File: src/rtl/pipe_ctrl.sv
// Pipeline control for the 5-stage MIPS core: stall-vector merge, exception/eret
// flush sequencing, MEM-stall watchdog and a saturating stall-cycle counter.
module pipe_ctrl #(
  parameter logic [31:0] EXC_VECTOR   = 32'h0000_0020,
  parameter int unsigned FLUSH_CYCLES = 2,
  parameter int unsigned TIMEOUT      = 64
) (
  input  logic        clk,
  input  logic        rst_n,
  input  logic        stallreq_id,
  input  logic        stallreq_ex,
  input  logic        stallreq_mem,
  input  logic        exc_valid,
  input  logic        exc_eret,
  input  logic [31:0] epc,
  output logic [5:0]  stop,
  output logic        flush,
  output logic [31:0] new_pc,
  output logic        timeout_exc,
  output logic [31:0] stall_cycles
);

  typedef enum logic {
    RUN   = 1'b0,
    FLUSH = 1'b1
  } state_t;

  localparam logic [3:0] FLUSH_LAST = 4'(FLUSH_CYCLES - 1);
  localparam logic [7:0] WD_LAST    = 8'(TIMEOUT - 1);

  state_t      r_state;
  state_t      w_state_nxt;
  logic [3:0]  r_flush_cnt;
  logic [3:0]  w_flush_cnt_nxt;
  logic [7:0]  r_wd_cnt;
  logic [7:0]  w_wd_cnt_nxt;
  logic        r_flush;
  logic        w_flush_nxt;
  logic [31:0] r_new_pc;
  logic [31:0] w_new_pc_nxt;
  logic        r_timeout;
  logic        w_timeout_nxt;
  logic [31:0] r_stall_cnt;
  logic        w_wd_fire;
  logic [5:0]  w_stop;

  // Stall requests are ignored while flushing and while reset is asserted.
  always_comb begin
    w_stop = 6'b000000;
    if (rst_n && (r_state == RUN)) begin
      if (stallreq_mem)     w_stop = 6'b011111;
      else if (stallreq_ex) w_stop = 6'b001111;
      else if (stallreq_id) w_stop = 6'b000111;
    end
  end

  assign w_wd_fire = (r_state == RUN) && stallreq_mem && (r_wd_cnt == WD_LAST);

  always_ff @(posedge clk) begin
    if (!rst_n) begin
      r_state     <= RUN;
      r_flush_cnt <= 4'd0;
      r_wd_cnt    <= 8'd0;
      r_flush     <= 1'b0;
      r_new_pc    <= 32'd0;
      r_timeout   <= 1'b0;
    end else begin
      r_state     <= w_state_nxt;
      r_flush_cnt <= w_flush_cnt_nxt;
      r_wd_cnt    <= w_wd_cnt_nxt;
      r_flush     <= w_flush_nxt;
      r_new_pc    <= w_new_pc_nxt;
      r_timeout   <= w_timeout_nxt;
    end
  end

  // Watchdog count only survives consecutive MEM stalls in RUN; anything else clears it.
  always_comb begin
    w_state_nxt     = r_state;
    w_flush_cnt_nxt = r_flush_cnt;
    w_flush_nxt     = r_flush;
    w_new_pc_nxt    = r_new_pc;
    w_timeout_nxt   = 1'b0;
    w_wd_cnt_nxt    = 8'd0;
    case (r_state)
      RUN: begin
        w_timeout_nxt = w_wd_fire;
        if (exc_valid || w_wd_fire) begin
          w_state_nxt     = FLUSH;
          w_flush_nxt     = 1'b1;
          w_flush_cnt_nxt = FLUSH_LAST;
          w_new_pc_nxt    = (exc_valid && exc_eret) ? epc : EXC_VECTOR;
        end else if (stallreq_mem) begin
          w_wd_cnt_nxt = r_wd_cnt + 8'd1;
        end
      end
      FLUSH: begin
        if (r_flush_cnt == 4'd0) begin
          w_state_nxt = RUN;
          w_flush_nxt = 1'b0;
        end else begin
          w_flush_cnt_nxt = r_flush_cnt - 4'd1;
        end
      end
      default: w_state_nxt = RUN;
    endcase
  end

  always_ff @(posedge clk) begin
    if (!rst_n) begin
      r_stall_cnt <= 32'd0;
    end else if (w_stop[0] && (r_stall_cnt != 32'hFFFF_FFFF)) begin
      r_stall_cnt <= r_stall_cnt + 32'd1;
    end
  end

  assign stop         = w_stop;
  assign flush        = r_flush;
  assign new_pc       = r_new_pc;
  assign timeout_exc  = r_timeout;
  assign stall_cycles = r_stall_cnt;

endmodule

File: config.mk
export PLATFORM = asap7
export DESIGN_NAME = pipe_ctrl
export DESIGN_NICKNAME = d
export VERILOG_FILES = /design/src/rtl/pipe_ctrl.sv
export SDC_FILE = /design/constraint.sdc
export NUM_CORES = 1
export LEC_CHECK = 0
export BUFFER_PORTS_ARGS = -buffer_cell BUFx2_ASAP7_75t_R
export CORE_UTILIZATION = 58
export CORNER = WC
export CTS_CLUSTER_SIZE = 10
export DETAILED_ROUTE_END_ITERATION = 10
export GPL_TIMING_DRIVEN = 0
export PLACE_DENSITY_LB_ADDON = 0.3
export SLEW_MARGIN = 30
export SYNTH_ARGS = -nofsm -noshare
export SYNTH_HDL_FRONTEND = slang
export SYNTH_SLANG_ARGS = --single-unit
File: constraint.sdc
# times in ps, capacitances in fF
create_clock -name clk -period 1230 [get_ports clk]
set_input_delay 246 -clock clk [delete_from_list [all_inputs] [get_ports clk]]
set_output_delay 246 -clock clk [all_outputs]
set_load 5 [all_outputs]
* Word-level counts from Yosys, hierarchy flattened
Index checks and enable logic that the tools add are counted. W data, S select, Z words.
Cells by class: bitwise logic cells 3, add/subtract/negate cells 3, shifts and indexed selects 0, div/mod/pow operators 0, muxes and demuxes 14, order comparisons 0, $mul 0, reduce and logical (&&, ||, !) cells 12, equality and inequality tests 5
Operators by type and width (count):
- $add A32 B1 Y32 const B | 1
- $mux W32 | 1
- $ne A32 B32 Y1 const B | 1
- $mux W4 | 3
- $mux W5 | 2
- $add A8 B1 Y8 const B | 1
- $eq A8 B6 Y1 const B | 1
- $pmux W4 S2 | 1
- $reduce_and A2 Y1 | 3
- $logic_and A1 B1 Y1 | 5
- $logic_not A4 Y1 | 1
- $mux W1 | 4
- $ne A2 B1 Y1 const B | 2
- $pmux W1 S2 | 2
- $reduce_or A4 Y1 | 1
- $sub A4 B1 Y4 const B | 1
- $mux W3 | 1
- $not A1 Y1 | 3
- $ne A2 B2 Y1 const B | 1
- $reduce_or A2 Y1 | 1
- $logic_or A1 B1 Y1 | 1
Storage, ports and cells: register bits after elaboration 79, memory bits (read-only) 0, input bits 39, memories kept 0, bits in latches 0, word-level logic and storage cells 44, RAM bits 0

* Depth between registers and ports, before layout
depth after elaboration 6, gate-level depth with buffers 9, gate-level depth less buffers 6

* Least setup slack after synthesis
No wires, ideal clock.
path type input port to output port, start input port stallreq_id, end output port stop[1], buffers on the path 2, cell stages on the path 5, arrival time 489.1 ps, path slack 494.9 ps, cell sequence OR3x1 > NAND3x1 > BUFx2 > INVx1 > BUFx2
Between the ends: word-level cells in the longest chain between the ends 4
Ends and longest elaborated chain:
- start, declared | RTL line 10 | input logic stallreq_id,
- $mux W3 | RTL line 53 | else if (stallreq_id) w_stop = 6'b000111;
- $mux W4 | RTL line 52 | else if (stallreq_ex) w_stop = 6'b001111;
- $mux W5 | RTL line 51 | if (stallreq_mem) w_stop = 6'b011111;
- $mux W5 | RTL line 50 | if (rst_n && (r_state == RUN)) begin
- end, declared | RTL line 16 | output logic [5:0] stop,
Every way passes these cells.

* Worst setup path in the final report
start input port stallreq_mem, end output port stop[1]
Between the ends: word-level cells in the longest chain between the ends 2
Ends and longest elaborated chain:
- start, declared | RTL line 12 | input logic stallreq_mem,
- $mux W5 | RTL line 51
- $mux W5 | RTL line 50
Every way passes these cells.

==> results.md <==
Synthesis:
- In the synthesized netlist, the number of instances is ~440.
- The most used flip-flop cell after synthesis is DFFHQNx1_ASAP7_75t_R.
- The average cell area after synthesis is around 0.13 µm².
- The share of synthesized area in the top cell type comes to between 40% and 50%.
- Sorting the synthesized cells by how often they occur yields DFFHQNx1_ASAP7_75t_R, INVx1_ASAP7_75t_R, AND2x2_ASAP7_75t_R, OA21x2_ASAP7_75t_R, AND3x1_ASAP7_75t_R.
- The number of warning messages in the yosys log is 1.
- The synthesized net count is 477.
- The largest area contributor in the netlist is DFFHQNx1_ASAP7_75t_R.
- The register area share after synthesis is 42.0%.
- The unique cell type count in the Yosys netlist is 33.
- The synthesized design contains 79 register bits.
- The summed instance area of the synthesized netlist is 54.9 µm².
- By area the synthesized netlist is led by DFFHQNx1_ASAP7_75t_R, AND2x2_ASAP7_75t_R, INVx1_ASAP7_75t_R.
- The proportion of register bits with asynchronous set or reset after synthesis is 0%.
- The most instantiated library cell after synthesis is DFFHQNx1_ASAP7_75t_R.

Layout:
- For this run, the share of the core covered by cells in the final layout is around 73%.
- The total number of nets in the final design is 597.
- Compared with the post-synthesis result, the final layout area differs by 21.9%.
- 0 antenna diodes ended up in the layout.
- The design area is ~67 µm².
- The layout cell share with drive strength beyond 1 is about half.

Drt:
- Summing over every cut layer, the via total after detailed routing is 4077.
- Dividing the detail-routed wire length by the instance count gives approximately 1.7 µm.
- The final layout contains routed wiring with a total length of 1070 µm.
- In the detailed route, the total length drawn on M4 is approximately 110 µm.
- After detailed routing, the wire length on M2 is 410 µm.
- The via density per instance is approximately 6.4.
- In the routed design, unresolved DRC markers number 0.
- Detailed routing placed a total of 485 µm of wire on M3.
- The detailed router's first-iteration violation count is 90.
- The first detailed-routing pass took 4 iterations.
- The count of antenna-violating nets left after detailed routing is 0.

Outcome:
- The run finished with clean final reports.

Worst setup path:
- The arrival time reported for the critical path endpoint is around 540 ps.
- For flop-to-flop paths, the worst setup slack is 723 ps.
- STA puts the critical path data required time at 984 ps.
- The critical path in this run is classified as in -> out.
- In this run the worst path has a maximum fanout of 10.
- STA classifies the critical path endpoint as a primary output.
- The startpoint class of the critical path is an input pin.
- The depth of the worst register-to-register path is 7.

STA:
- Measured against its own limit, the worst slew margin works out to 43.5%.
- The number of hold violations in the final report was 0.
- The number of pins exceeding their max-slew limit in the final report came to 0.
- Summed over all failing endpoints, the final setup total negative slack is 0 ps.
- The setup-violating endpoint count in the final report is 0.
- The clock skew is between 10 and 15 ps.
- The time the final worst path needs with I/O delays and setup is 784 ps.
- The transition time of the tightest slew-check pin is ~180 ps.
- Dividing the final minimum period by the clock period gives 63.8%.
- The achievable frequency is 1.28 GHz.
- Hold timing on the final database bottoms out at a slack of 86.9 ps.
- Setup repair after global routing left no endpoint under its margin.

Floorplanning:
- After floorplanning, the core was divided into 35 placement rows.
- The die extent in x is 11.7 µm.
- The die is 11.7 µm tall.
- The total core area is 91.3 µm².
- The number of placed I/O pins is 111.
- The initial utilization of the core area, before any placement, comes to 60.1%.
- The total die area is around 140 µm².

Power:
- In this run the static leakage power is 957 nW.
- In this run the power density over the cells is 1840 nW/µm².
- VDD sags by at most roughly 0.98 mV.
- Overall power consumption after layout is estimated at 0.123 mW.

Worst hold path:
- Counting instances, the worst hold path has a depth of 1.
- The path class of the tightest hold or removal check is reg -> reg.

Place:
- The HPWL after detailed placement is 830 µm.
- The total cell area at the placement stage is 64.9 µm².
- The routability-driven placement congestion ratio is 0.548.
- During placement, the flow inserted port buffers numbering between 100 and 150.

Global route:
- The first-pass GRT wire length is between 1500 and 2000 µm.
- For this run, the total global-route usage over all layers was measured as 9.69%.
- The final global-route overflow total is 0.
- For this run, global-route usage on M4 was measured as 3.20%.
- The largest net degree at the start of global routing is 14.
- The global routing stage identified its most utilized layer as M2.
- In the global route stage, M2 resource usage came out at 21.4%.
- The M3 capacity usage during global routing is about a fifth.
- The via count of the first global-routing pass is slightly below 4k.

Clocking:
- For this design, the sink count on the clock tree is 79.
- The clock insertion delay at the later pin of the skew report is roughly 99 ps.
- Once the clock tree was built, the setup fixing pass inserted 0 buffers.
- The number of buffers on the longest clock path is 2.
- The H-tree was split into 3 levels.
- In this run, post-CTS hold repair placed 0 buffers.
- The register clock-pin slew on the reported worst setup and hold paths is 59 ps.
- The number of clock buffers added by TritonCTS is 9.
- The cell chosen for the clock root is BUFx2_ASAP7_75t_R.
- The clock tree from TritonCTS is done.
- The number of gates resized after CTS was 0.

Run:
- The max-capacitance violation count is 0.
==> cells by family (layout without fill, tap and decap cells) <==
group | Yosys count | after routing | share of synthesized area [%]
xor gates and xnor gates | 13 | 13 | 3.93
buffers and inverters | 99 | 224 | 9.57
and+or+nand+nor | 184 | 184 | 31.4
DFF | 79 | 79 | 42.0
other | 1 | 1 | 0.0797
AOI/OAI and AO/OA | 62 | 62 | 13.0
==> per-layer routing <==
layer  vias to the layer above  part of all wire, %
M5                           0                  5.8
M7                           -                    0
M6                           0                    0
M3                         248                   45
M4                          68                   10
M2                        2118                   38
M1                        1643                    -
==> where the power goes <==
part	total, mW	internal [mW]	switching (mW)
clock	0.0441	0.0231	0.0209
combinational	0.0165	0.00702	0.00881
sequential	0.0624	0.0614	0.000763
==> critical path: stages <==
cell	delay (ps)
BUFx2_ASAP7_75t_R	30
OR3x1_ASAP7_75t_R	47
NAND3x1_ASAP7_75t_R	43
BUFx2_ASAP7_75t_R	61
INVx1_ASAP7_75t_R	33
BUFx2_ASAP7_75t_R	36
BUFx2_ASAP7_75t_R	41
==> registers in the layout, summed over array words and instances, names as in the netlist <==
| signal | flops |
|---|---|
| r_state | 1 |
| r_flush_cnt | 4 |
| timeout_exc | 1 |
| r_wd_cnt | 8 |
| new_pc | 32 |
| flush | 1 |
| stall_cycles | 32 |
==> cells in the final DEF, fill, tap and decap left out, drive strengths merged <==
master  count
OAI21      15
AND4        2
AND3       29
OA21       27
AOI221      1
NAND2       9
OR4        14
AND2       67
BUF       151
XNOR2      10
OR5         7
XOR2        3
AOI22       5
INV        73
OA211       5
AO21        3
OR2         9
NOR2       13
NAND3       1
AND5        1
AOI211      3
NOR3        4
TIELO       1
AOI21       3
OR3        28
DFFHQN     79
==> path summary, 6_finish.rpt <==
check,start,end
worst min-delay path,r_flush_cnt[2],r_flush_cnt[2]
worst max-delay path,stallreq_mem,stop[1]
worst max register to register,stall_cycles[24],stall_cycles[1]
worst min register to register,r_flush_cnt[2],r_flush_cnt[2]
==> stage by stage <==
stage	setup slack, ps	instances
global route	437	633
CTS	448	633
global placement	452	617
detailed placement	448	617
finish	446	633
floorplan	495	438
==> area by class of cell <==
cell class                      count  area (µm²)
Buffer                             28        2.14
Clock buffer                       14        1.88
Clock inverter                      2       0.175
Fill cell                         493        24.4
Inverter                           71        3.11
Multi-Input combinational cell    259        26.5
Sequential cell                    79        23.0
Tap cell                           70        2.04
Tie cell                            1      0.0437
Timing Repair Buffer              109        7.95
Note: power is estimated with default switching activity, not from simulation.
